**src/rtl/uart_pkg.sv**
```systemverilog
`default_nettype none
// ============================================================================
// Module      : uart_pkg
// Description : Shared UART types and default constants (receiver/transmitter).
// Revision    : 1.0 - initial release
// ============================================================================
package uart_pkg;

    localparam int UART_CLKS_PER_BIT = 8;
    localparam int UART_DATA_BITS    = 8;

    typedef enum logic [2:0] {
        IDLE   = 3'd0,
        START  = 3'd1,
        DATA   = 3'd2,
        PARITY = 3'd3,
        STOP   = 3'd4,
        BREAK  = 3'd5
    } rx_state_t;

endpackage : uart_pkg
`default_nettype wire

```
**src/rtl/uart_sync2.sv**
```systemverilog
`default_nettype none
// ============================================================================
// Module      : uart_sync2
// Description : Two-flop synchronizer for a single asynchronous input, with a
//               configurable reset value (idle level of the source).
// Revision    : 1.0 - initial release
// ============================================================================
module uart_sync2 #(
    parameter logic RST_VAL = 1'b1
) (
    input  logic clk,
    input  logic rst,
    input  logic i_d,
    output logic o_q
);

    logic r_meta;
    logic r_sync;

    always_ff @(posedge clk) begin
        if (rst) begin
            r_meta <= RST_VAL;
            r_sync <= RST_VAL;
        end else begin
            r_meta <= i_d;
            r_sync <= r_meta;
        end
    end

    assign o_q = r_sync;

endmodule : uart_sync2
`default_nettype wire

```
**src/rtl/uart_receiver.sv**
```systemverilog
`default_nettype none
// ============================================================================
// Module      : uart_receiver
// Description : UART receive path: recovers start/data/stop frames from an
//               asynchronous serial line, strobes Valid per good byte and
//               FrameErr on a low stop bit. Optional even-parity checking is
//               enabled with the UART_RX_PARITY_EN macro (adds ParityErr).
// Revision    : 1.0 - initial release
// ============================================================================
module uart_receiver
    import uart_pkg::*;
#(
    parameter int CLKS_PER_BIT = UART_CLKS_PER_BIT,
    parameter int DATA_BITS    = UART_DATA_BITS
) (
    input  logic                 CLK,
    input  logic                 Reset,
    input  logic                 EN,
    input  logic                 rx,
    output logic [DATA_BITS-1:0] DataOUT,
    output logic                 Valid,
    output logic                 FrameErr,
`ifdef UART_RX_PARITY_EN
    output logic                 ParityErr,
`endif
    output logic                 Busy
);

    localparam int c_CNT_W = $clog2(CLKS_PER_BIT);
    localparam int c_BIT_W = $clog2(DATA_BITS + 1);

    localparam logic [c_CNT_W-1:0] c_HALF_M1  = c_CNT_W'(CLKS_PER_BIT / 2 - 1);
    localparam logic [c_CNT_W-1:0] c_BIT_M1   = c_CNT_W'(CLKS_PER_BIT - 1);
    localparam logic [c_BIT_W-1:0] c_LAST_BIT = c_BIT_W'(DATA_BITS - 1);

    rx_state_t            r_state;
    logic [c_CNT_W-1:0]   r_cnt;
    logic [c_BIT_W-1:0]   r_bitcnt;
    logic [DATA_BITS-1:0] r_shift;
    logic [DATA_BITS-1:0] r_data;
    logic                 r_valid;
    logic                 r_frame_err;
`ifdef UART_RX_PARITY_EN
    logic                 r_par_bit;
    logic                 r_parity_err;
`endif

    logic w_rxs;
    logic w_tick;

    uart_sync2 #(
        .RST_VAL (1'b1)
    ) u_sync_rx (
        .clk (CLK),
        .rst (Reset),
        .i_d (rx),
        .o_q (w_rxs)
    );

    assign w_tick = (r_cnt == '0);

    always_ff @(posedge CLK) begin
        if (Reset) begin
            r_state     <= IDLE;
            r_cnt       <= '0;
            r_bitcnt    <= '0;
            r_shift     <= '0;
            r_data      <= '0;
            r_valid     <= 1'b0;
            r_frame_err <= 1'b0;
`ifdef UART_RX_PARITY_EN
            r_par_bit    <= 1'b0;
            r_parity_err <= 1'b0;
`endif
        end else begin
            r_valid     <= 1'b0;
            r_frame_err <= 1'b0;
`ifdef UART_RX_PARITY_EN
            r_parity_err <= 1'b0;
`endif
            // Dropping EN abandons any partial frame without reporting it.
            if ((r_state != IDLE) && !EN) begin
                r_state <= IDLE;
            end else begin
                case (r_state)
                    IDLE: begin
                        if (EN && !w_rxs) begin
                            r_state  <= START;
                            r_cnt    <= c_HALF_M1;
                            r_bitcnt <= '0;
                        end
                    end
                    START: begin
                        if (w_tick) begin
                            if (!w_rxs) begin
                                r_state <= DATA;
                                r_cnt   <= c_BIT_M1;
                            end else begin
                                r_state <= IDLE;
                            end
                        end else begin
                            r_cnt <= r_cnt - 1'b1;
                        end
                    end
                    DATA: begin
                        if (w_tick) begin
                            r_shift <= {w_rxs, r_shift[DATA_BITS-1:1]};
                            r_cnt   <= c_BIT_M1;
                            if (r_bitcnt == c_LAST_BIT) begin
`ifdef UART_RX_PARITY_EN
                                r_state <= PARITY;
`else
                                r_state <= STOP;
`endif
                            end else begin
                                r_bitcnt <= r_bitcnt + 1'b1;
                            end
                        end else begin
                            r_cnt <= r_cnt - 1'b1;
                        end
                    end
                    PARITY: begin
`ifdef UART_RX_PARITY_EN
                        if (w_tick) begin
                            r_par_bit <= w_rxs;
                            r_cnt     <= c_BIT_M1;
                            r_state   <= STOP;
                        end else begin
                            r_cnt <= r_cnt - 1'b1;
                        end
`else
                        r_state <= IDLE;
`endif
                    end
                    STOP: begin
                        if (w_tick) begin
                            // Returning to IDLE mid-stop-bit leaves time to catch
                            // a start edge that directly follows.
                            if (w_rxs) begin
                                r_state <= IDLE;
`ifdef UART_RX_PARITY_EN
                                if ((^r_shift) != r_par_bit) begin
                                    r_parity_err <= 1'b1;
                                end else begin
                                    r_data  <= r_shift;
                                    r_valid <= 1'b1;
                                end
`else
                                r_data  <= r_shift;
                                r_valid <= 1'b1;
`endif
                            end else begin
                                r_frame_err <= 1'b1;
                                r_state     <= BREAK;
                            end
                        end else begin
                            r_cnt <= r_cnt - 1'b1;
                        end
                    end
                    BREAK: begin
                        if (w_rxs) begin
                            r_state <= IDLE;
                        end
                    end
                    default: begin
                        r_state <= IDLE;
                    end
                endcase
            end
        end
    end

    assign DataOUT  = r_data;
    assign Valid    = r_valid;
    assign FrameErr = r_frame_err;
    assign Busy     = (r_state != IDLE);
`ifdef UART_RX_PARITY_EN
    assign ParityErr = r_parity_err;
`endif

endmodule : uart_receiver
`default_nettype wire

```
**config.mk**
```make
export PLATFORM = ihp-sg13g2
export DESIGN_NAME = uart_receiver
export DESIGN_NICKNAME = d
export VERILOG_FILES = /design/src/rtl/uart_pkg.sv /design/src/rtl/uart_sync2.sv /design/src/rtl/uart_receiver.sv
export SDC_FILE = /design/constraint.sdc
export NUM_CORES = 1
export LEC_CHECK = 0
export BUFFER_PORTS_ARGS = -buffer_cell sg13g2_buf_1
export CELL_PAD_IN_SITES_DETAIL_PLACEMENT = 1
export CELL_PAD_IN_SITES_GLOBAL_PLACEMENT = 1
export CORE_AREA = 18 18 92 95
export CTS_BUF_LIST = sg13g2_buf_4
export DETAILED_ROUTE_END_ITERATION = 8
export DIE_AREA = 0 0 110 113
export PLACE_DENSITY_LB_ADDON = 0.1
export SYNTH_ARGS = -nofsm -noshare
export SYNTH_HDL_FRONTEND = slang
export SYNTH_SLANG_ARGS = --single-unit
```
**constraint.sdc**
```tcl
create_clock -name CLK -period 1.95 [get_ports CLK]
set_input_delay 0.0975 -clock CLK [delete_from_list [all_inputs] [get_ports CLK]]
set_output_delay 0.0975 -clock CLK [all_outputs]
set_load 0.05 [all_outputs]
```
==> impl_metrics.env, run 1 <==
export IMPL_cp_end_kind="flip-flop"
export IMPL_cp_common_cell="a221oi_1"
export IMPL_path_clk_slew_ns=0.04
export IMPL_peakVddDrop_uv=2659
export IMPL_grt_pass1_wl_um=7596
export IMPL_die_area_um2=12430
export IMPL_place_ws_ns=0.6014
export IMPL_cp_max_fo=6
export IMPL_place_inst=209
export IMPL_synth_most_common_cell="nand2_1"
export IMPL_wl_per_cell_um=21.11
export IMPL_postCtsHoldBufs=0
export IMPL_finalNonFillerCells=220
export IMPL_crit_chain="nor3_2 > buf_1 > o21ai_1 > a221oi_1 > nor2_1 > a221oi_1"
export IMPL_cts_tree="done"
export IMPL_synth_cell_type_count=26
export IMPL_synthToLayoutAreaGrowth_pct=16.50
export IMPL_final_setup_tns_ns=0
export IMPL_final_nets=224
export IMPL_slowest_delay_ns=0.34
export IMPL_cts_resized=0
export IMPL_yosysSeqAreaShare_pct=55.22
export IMPL_avgSynthCellArea_um2=15.84
export IMPL_drc=0
export IMPL_fin_worst_skew_ns=0.006855
export IMPL_synth_seq_cells=30
export IMPL_drt_total_wl_um=4644
export IMPL_fin_crit_ns=1.370
export IMPL_cp_required_ns=2.02
export IMPL_fin_crit_sh_pct=70.27
export IMPL_cts_sinks=30
export IMPL_slew_headroom_pct=84.84
export IMPL_place_hpwl_um=3697
export IMPL_io_pins=15
export IMPL_clk_insertion_delay_late_ns=0.21
export IMPL_grt_max_degree=9
export IMPL_drtAntennaViolNets=0
export IMPL_grt_use_total_pct=5.724
export IMPL_drv_fanout=0
export IMPL_drv_cap=0
export IMPL_synth_area_leaders="dfrbpq_1 55%, nand2_1 10%, a21oi_1 7.8%, nor2_1 3.3%, buf_1 2.7%"
export IMPL_dr_wl_metal3_um=1936
export IMPL_drt_iter0_drc=56
export IMPL_power_uw=1182
export IMPL_die_h_um=113
export IMPL_die_w_um=110
export IMPL_core_region_area_um2=5552
export IMPL_yosysTopAreaCell="dfrbpq_1"
export IMPL_drive_above_1_share_pct=5.000
export IMPL_start_util_pct=47.94
export IMPL_cts_buffer_depth=2
export IMPL_taps=0
export IMPL_cp_start_kind="flip-flop"
export IMPL_leakagePower_uw=0.1417
export IMPL_grt_pass1_vias=1278
export IMPL_status="finished clean"
export IMPL_pwr_density_cell_nw_per_um2=381.1
export IMPL_setup_viol=0
export IMPL_cts_htree_levels=3
export IMPL_setup_ws_ns=0.5797
export IMPL_cp_slowest_cell="a221oi_1"
export IMPL_hold_class="input port to flip-flop"
export IMPL_wl_metal2_um=2654
export IMPL_gp_congestion=0.4694
export IMPL_rsz0062_at_grt="false"
export IMPL_firstDrtPassIters=4
export IMPL_gr_total_overflow=0
export IMPL_syn_inst=168
export IMPL_worst_pin_slew_ns=0.3801
export IMPL_fmax_ghz=0.7298
export IMPL_cts_buffers=9
export IMPL_worstPathArrival_ns=1.44
export IMPL_maxSlewViolCount=0
export IMPL_num_rows=20
export IMPL_wl_metal4_um=53
export IMPL_cts_setup_buffers=0
export IMPL_critPathBufInv=1
export IMPL_ys_warnings_count=1
export IMPL_synth_area_um2=2662
export IMPL_netlist_area_leader_share_pct=55.22
export IMPL_crit_type="flip-flop to flip-flop"
export IMPL_cts_root_buf="buf_4"
export IMPL_vias=1230
export IMPL_grt_antenna_before_repair=0
export IMPL_hold_viol=0
export IMPL_port_buffers=14
export IMPL_yosys_most_used_dff="dfrbpq_1"
export IMPL_drt_vias_per_instance=5.591
export IMPL_critPathTopFamily="compound AO/OA/AOI/OAI gates"
export IMPL_diodes=0
export IMPL_yosys_top_cells_count="37 x nand2_1, 30 x dfrbpq_1, 23 x a21oi_1, 12 x nor2_1, 10 x buf_1"
[worst paths after layout]
path | slack, ns | startpoint | endpoint | cells after the start
setup / recovery | 0.58 | r_cnt[2] | r_cnt[1] | 6
setup reg to reg | 0.58 | r_cnt[2] | r_cnt[1] | 6
hold reg to reg | 0.30 | DataOUT[4] | DataOUT[4] | 2
hold / removal | 0.05 | rx | u_sync_rx.r_meta | 2
[final cells by class]
type | instances | area (um^2)
sequential | 30 | 1470
multi-input combinational | 120 | 1074
clock buffer | 9 | 130.6
clock inverter | 2 | 10.89
fill | 388 | 2451
timing repair buffer | 22 | 159.7
tie | 30 | 217.7
inverter | 7 | 38.10
[per-layer routing]
metal   global-route usage [%]  share of wire [%]  vias to the layer above
Metal4                       0                1.1                        0
Metal3                   8.173                 42                       20
Metal5                       0                  0                        -
Metal2                   15.93                 57                      547
Metal1                       -                  -                      663
[cells in the final DEF, fill, tap and decap left out, types with 3 or more instances in the layout]
master / count
tiehi: 30
buf_1: 22
inv_1: 9
dfrbpq_1: 30
nand3_1: 3
o21ai_1: 7
nand2b_1: 4
and2_1: 4
a21oi_1: 23
nor4_1: 3
a221oi_1: 3
nor2_1: 12
buf_4: 9
nor2b_1: 4
nor3_1: 6
nand2_1: 37
[stage by stage]
| stage | cell area [um^2] | util, % | hold WS (ns) |
|---|---|---|---|
| after floorplan | 2872 | - | 0.2027 |
| after global placement | 2959 | 53.30 | 0.2631 |
| after detailed placement | 2959 | 53.30 | 0.2688 |
| after CTS | 3101 | 55.85 | 0.04395 |
| after global routing | 3101 | 55.85 | 0.04082 |
| final | 3101 | 55.85 | 0.05240 |
[report_power, final]
part	switching (uW)	total, uW	internal [uW]
registers	2.43	835	833
logic	26.9	35.9	8.98
clock network	139	311	171
[flip-flops by register name (all words and copies together) (netlist names)]
register,flops
DataOUT,8
r_shift,8
r_bitcnt,4
r_cnt,3
r_state,3
FrameErr,1
Valid,1
u_sync_rx.o_q,1
u_sync_rx.r_meta,1
[logic make-up after synthesis]
group	count (synthesis)	share of synthesized area, %
AO/OA/AOI/OAI	36	13.15
XOR/XNOR	1	0.5453
buffers and inverters	17	4.158
flip-flops	30	55.22
multiplexers	1	0.6817
other	1	0.2727
AND/OR/NAND/NOR	82	25.97
Note: power is estimated with default switching activity, not from simulation.
==> run 2, diff against run 1 <==
Settings changed: ABC_AREA set to 1, CORE_AREA 18 18 92 95 to 18 18 97 100, DIE_AREA 0 0 110 113 to 0 0 115 118.
Clock period 1.95 ns to 1.3 ns, I/O delays scaled along.
==> run 2 against run 1 <==
  * Clock skew barely moved
  * Critical path depth rose by 2
  * First-iteration DRC count rose by 5.4%
  * Global-route usage barely moved
  * Synthesized cell count rose by 19%
  * Fmax rose by 9.7%
  * Non-clock buffer count rose by 5
  * Combinational power rose to 27 times the previous value
  * Register-to-register slack got worse by 0.53 ns
  * Largest cell class unchanged
==> impl_metrics.env, run 2 <==
export IMPL_die_w_um=115
export IMPL_gp_congestion=0.4530
export IMPL_hold_class="input port to flip-flop"
export IMPL_taps=0
export IMPL_fin_crit_ns=1.249
export IMPL_seq_power_share_pct=52.6
export IMPL_drv_fanout=0
export IMPL_synth_area_um2=2859
export IMPL_endpoint="r_cnt[0]"
export IMPL_place_hpwl_um=3965
export IMPL_mostFrequentLayoutCells="31 x nand2_1, 30 x tiehi, 29 x dfrbpq_1"
export IMPL_cp_end_kind="flip-flop"
export IMPL_cts_tree="done"
export IMPL_crit_chain="nor2_2 > buf_1 > nand3_1 > nand2_1 > nand2_1 > nor2_1 > nand2_1 > a21oi_1"
export IMPL_netSwitchingPower_uw=989.6
export IMPL_cts_root_buf="buf_4"
export IMPL_critPathBufInv=1
export IMPL_finish_utilization_pct=53.60
export IMPL_final_setup_tns_ns=0
export IMPL_status="finished clean"
export IMPL_setup_viol=0
export IMPL_avgSynthCellArea_um2=14.30
export IMPL_synth_seq_cells=30
export IMPL_power_frac_clock_pct=15.8
export IMPL_cp_common_cell="nand2_1"
export IMPL_die_h_um=118
export IMPL_multi_input_area_um2=1150
export IMPL_leakagePower_uw=0.1613
export IMPL_cp_max_fo=6
export IMPL_vias=1361
export IMPL_gr_total_overflow=0
export IMPL_synth_most_common_cell="nand2_1"
export IMPL_crit_type="flip-flop to flip-flop"
export IMPL_pwr_density_cell_nw_per_um2=903.4
export IMPL_hold_ws_ns=0.09783
export IMPL_layout_commonest_cell="nand2_1"
export IMPL_wl_metal2_um=2921
export IMPL_synthToLayoutAreaGrowth_pct=17.13
export IMPL_grt_antenna_before_repair=0
export IMPL_slowest_delay_ns=0.24
export IMPL_yosysTopAreaCell="dfrbpq_1"
export IMPL_port_buffers=14
export IMPL_diodes=0
export IMPL_layout_area_seq_um2=1471
export IMPL_fin_crit_sh_pct=96.05
export IMPL_die_area_um2=13570
export IMPL_syn_inst=200
export IMPL_startpoint="r_state[2]"
export IMPL_cts_htree_levels=3
export IMPL_wl_per_cell_um=19.45
export IMPL_grt_use_total_pct=5.715
export IMPL_wl_metal4_um=60
export IMPL_r2r_cells=8
export IMPL_dr_wl_metal3_um=2074
export IMPL_worstPathArrival_ns=1.34
export IMPL_cts_buffers=9
export IMPL_drc=0
export IMPL_slew_headroom_pct=91.21
export IMPL_place_ws_ns=0.08583
export IMPL_final_nets=264
export IMPL_start_util_pct=45.76
export IMPL_drt_iter0_drc=59
export IMPL_io_pins=15
export IMPL_setup_ws_ns=0.05132
export IMPL_netlist_area_leader_share_pct=51.40
export IMPL_drt_total_wl_um=5056
export IMPL_maxSlewViolCount=0
export IMPL_yosys_top_cells_count="34 x nand2_1, 30 x dfrbpq_1, 28 x nor2_1, 26 x inv_1, 23 x a21oi_1"
export IMPL_cts_buffer_depth=2
export IMPL_worst_pin_slew_ns=0.2205
export IMPL_drv_cap=0
export IMPL_reg2reg_to="r_cnt[0]"
export IMPL_hold_viol=0
export IMPL_power_frac_comb_pct=31.6
export IMPL_cp_slowest_cell="dfrbpq_1"
export IMPL_fmax_ghz=0.8008
export IMPL_grt_pass1_wl_um=8409
export IMPL_yosysSeqAreaShare_pct=51.40
export IMPL_fin_worst_skew_ns=0.007004
export IMPL_path_clk_slew_ns=0.04
export IMPL_num_rows=21
export IMPL_critPathTopFamily="simple AND/OR/NAND/NOR gates"
export IMPL_grt_pass1_vias=1435
export IMPL_r2r_slack_ns=0.05
export IMPL_grt_max_degree=9
export IMPL_synth_area_leaders="dfrbpq_1 51%, nand2_1 8.6%, a21oi_1 7.3%, nor2_1 7.1%, o21ai_1 5.7%"
export IMPL_p_int_uw=2036
export IMPL_cp_start_kind="flip-flop"
export IMPL_fillers=474
export IMPL_drtAntennaViolNets=0
export IMPL_switching_share_pct=32.71
export IMPL_crit_cells=8
export IMPL_yosys_most_used_dff="dfrbpq_1"
export IMPL_cp_required_ns=1.39
export IMPL_cts_sinks=30
export IMPL_drt_vias_per_instance=5.235
export IMPL_core_region_area_um2=6249
export IMPL_rr_startpoint="r_state[2]"
export IMPL_synth_cell_type_count=22
export IMPL_power_uw=3026
export IMPL_ys_warnings_count=1
export IMPL_firstDrtPassIters=4
export IMPL_peakVddDrop_uv=5368
export IMPL_rsz0062_at_grt="true"
export IMPL_drive_above_1_share_pct=9.615
export IMPL_clk_insertion_delay_late_ns=0.22
[run 2: through the flow]
stage          cell area (um^2)  std cells
2_1_floorplan              3070        229
3_3_place_gp               3157        247
3_5_place_dp               3157        247
4_1_cts                    3315        259
5_1_grt                    3349        260
6_report                   3349        260
[run 2: metal layers]
layer   global-route usage, %  part of all wire [%]
Metal5                      0                     0
Metal2                  14.53                    58
Metal4                      0                   1.2
Metal3                  8.851                    41
[run 2: worst reg2reg max path, delay by kind of cell (launching register included)]
kind	cells	stage delay (ns)
AOI/OAI and AO/OA	1	0.09
buffers and inverters	1	0.12
DFF	1	0.24
and+or+nand+nor	6	0.68
[run 2: worst min path at each step]
stage,cells past startpoint,endpoint,startpoint,slack (ns)
floorplan,1,u_sync_rx.r_meta,rx,0.16
CTS,2,r_cnt[0],Reset,0.09
finish,2,r_cnt[1],Reset,0.1
global route,2,r_cnt[0],Reset,0.1
detailed placement,2,u_sync_rx.r_meta,rx,0.23
global placement,2,u_sync_rx.r_meta,rx,0.23
[run 2: area by class of cell]
type	instances	share of cell area, %
clock buffers	9	3.900
clock inverters	2	0.3250
inverters	28	4.713
multi-input cells	134	34.34
flip-flops and latches	30	43.93
tie cells	30	6.501
repair buffers	27	6.284
[run 2: logic make-up (layout without fill, tap and decap cells)]
group                  count (synthesis)  after routing  share of synthesized area, %
AO/OA/AOI/OAI                         42             42                         13.39
XOR/XNOR                               1              1                        0.5076
buffers and inverters                 35             66                         8.883
flip-flops                            30             30                         51.40
other                                  1             30                        0.2538
AND/OR/NAND/NOR                       91             91                         25.57
[run 2: timing repair]
| item | 4_1_cts | 5_1_grt |
|---|---|---|
| resized for setup | 0 | 8 |
| hold buffers | 1 | 0 |
| setup buffers | 0 | 1 |
| hold endpoints to repair | 1 | 0 |
| endpoints found under the setup margin | 0 | 7 |
[run 2: power groups by stage]
stage | combinational (uW) | clock (uW) | sequential [uW]
after global placement | 891 | 0 | 1590
after detailed placement | 917 | 0 | 1600
after floorplan | 635 | 0 | 1670
after global routing | 1070 | 539 | 1610
final | 957 | 477 | 1590
after CTS | 925 | 498 | 1590
==> run 3, diff against run 2 <==
Settings changed: SETUP_SLACK_MARGIN set to 0.4.
==> run 3 against run 2 <==
  * Critical path depth unchanged
  * Worst hold slack gained 0.030 ns
  * Via count increased by 17%
  * Largest power group unchanged
==> impl_metrics.env, run 3 (same netlist as run 2, synthesis figures left out) <==
export IMPL_drv_cap=0
export IMPL_final_nets=299
export IMPL_grtUsagemetal2_pct=18.55
export IMPL_drt_total_wl_um=6527
export IMPL_drt_vias_per_instance=5.313
export IMPL_setup_viol=0
export IMPL_core_region_area_um2=6249
export IMPL_cts_tree="done"
export IMPL_grt_max_degree=9
export IMPL_fin_crit_ns=1.109
export IMPL_taps=0
export IMPL_hold_class="input port to flip-flop"
export IMPL_pwr_density_cell_nw_per_um2=920.6
export IMPL_cts_sinks=30
export IMPL_gp_congestion=0.4601
export IMPL_worstPathArrival_ns=1.19
export IMPL_fin_crit_sh_pct=85.28
export IMPL_io_pins=15
export IMPL_start_util_pct=45.76
export IMPL_firstDrtPassIters=4
export IMPL_slowest_delay_ns=0.21
export IMPL_peakVddDrop_uv=13000
export IMPL_gr_total_overflow=0
export IMPL_fillers=456
export IMPL_die_area_um2=13570
export IMPL_cp_max_fo=4
export IMPL_grt_pass1_wl_um=10430
export IMPL_drv_fanout=0
export IMPL_final_setup_tns_ns=0
export IMPL_use_metal4_pct=0.4425
export IMPL_top_usage_layer="Metal2"
export IMPL_drtAntennaViolNets=0
export IMPL_diodes=0
export IMPL_grt_antenna_before_repair=0
export IMPL_die_w_um=115
export IMPL_worst_pin_slew_ns=0.2302
export IMPL_maxSlewViolCount=0
export IMPL_hold_viol=0
export IMPL_layout_commonest_cell="buf_1"
export IMPL_drive_above_1_share_pct=27.00
export IMPL_fin_worst_skew_ns=0.005418
export IMPL_crit_chain="buf_2 > buf_2 > nand3_1 > nand3_1 > nand2_1 > nor2_2 > nand2_2 > a21oi_2"
export IMPL_cts_buffer_depth=2
export IMPL_cp_slowest_cell="dfrbpq_2"
export IMPL_wl_per_cell_um=21.76
export IMPL_slew_headroom_pct=90.82
export IMPL_status="finished clean"
export IMPL_cts_buffers=9
export IMPL_crit_type="flip-flop to flip-flop"
export IMPL_leakagePower_uw=0.1307
export IMPL_vias=1594
export IMPL_drc=0
export IMPL_num_rows=21
export IMPL_cp_end_kind="flip-flop"
export IMPL_cts_root_buf="buf_4"
export IMPL_clk_insertion_delay_late_ns=0.22
export IMPL_rsz0062_at_grt="true"
export IMPL_die_h_um=118
export IMPL_place_inst=248
export IMPL_drt_iter0_drc=90
export IMPL_fmax_ghz=0.9020
export IMPL_place_hpwl_um=4176
export IMPL_synthToLayoutAreaGrowth_pct=35.28
export IMPL_cts_htree_levels=3
export IMPL_port_buffers=14
export IMPL_finalNonFillerCells=300
export IMPL_cp_required_ns=1.38
export IMPL_mostFrequentLayoutCells="45 x buf_1, 30 x tiehi, 29 x inv_1"
export IMPL_metal3_usage_pct=9.483
export IMPL_grt_use_total_pct=6.890
export IMPL_cp_start_kind="flip-flop"
export IMPL_path_clk_slew_ns=0.04
export IMPL_grt_pass1_vias=1740
==> run 3: layer usage <==
metal	vias up	part of all wire, %	wire length (um)
Metal4	0	4.9	322
Metal5	-	0	0
Metal2	714	58	3783
Metal3	54	37	2421
Metal1	826	-	-
==> run 3: path summary, 6_finish.rpt <==
path | end | slack, ns | cells after the start | start
max | r_cnt[2] | 0.19 | 8 | r_state[0]
min | r_cnt[1] | 0.13 | 2 | Reset
max reg2reg | r_cnt[2] | 0.19 | 8 | r_state[0]
min reg2reg | u_sync_rx.o_q | 0.27 | 1 | u_sync_rx.r_meta
==> run 3: layout make-up <==
type                       count  area, um^2  area share (%)
timing repair buffer          62       529.8           13.70
clock inverter                 7       38.10          0.9850
tie                           30       217.7           5.629
sequential                    30        1481           38.27
multi-input combinational    134        1305           33.72
inverter                      28       166.9           4.315
clock buffer                   9       130.6           3.377
==> run 3: metrics by stage <==
step | setup WS, ns | util (%) | cell area (um^2) | hold WS (ns) | power, uW
floorplan | 0.2411 | - | 3133 | 0.1618 | 2348
global placement | 0.1940 | 51.60 | 3224 | 0.2238 | 2540
detailed placement | 0.1125 | 51.60 | 3224 | 0.2306 | 2581
CTS | 0.2610 | 59.81 | 3738 | 0.1169 | 3374
global route | 0.1250 | 61.90 | 3868 | 0.1370 | 3767
finish | 0.1913 | 61.90 | 3868 | 0.1280 | 3561
==> run 3: power breakdown <==
| part | switching, uW | internal [uW] |
|---|---|---|
| sequential | 85.2 | 1490 |
| combinational | 916 | 549 |
| clock | 249 | 269 |
| total | 1250 | 2310 |
==> run 3: critical path: cells and delay by family (launching register included) <==
family | cells | cell delay, ns
AND/OR/NAND/NOR | 5 | 0.52
flip-flops | 1 | 0.21
buffers and inverters | 2 | 0.17
AO/OA/AOI/OAI | 1 | 0.07
==> run 3: what timing repair did <==
item | 4_1_cts | 5_1_grt
setup buffers | 27 | 8
resized for setup | 36 | 17
hold endpoints to repair | 1 | 0
setup endpoints to repair | 28 | 29
hold buffers | 1 | 0
pin swaps | 19 | 20
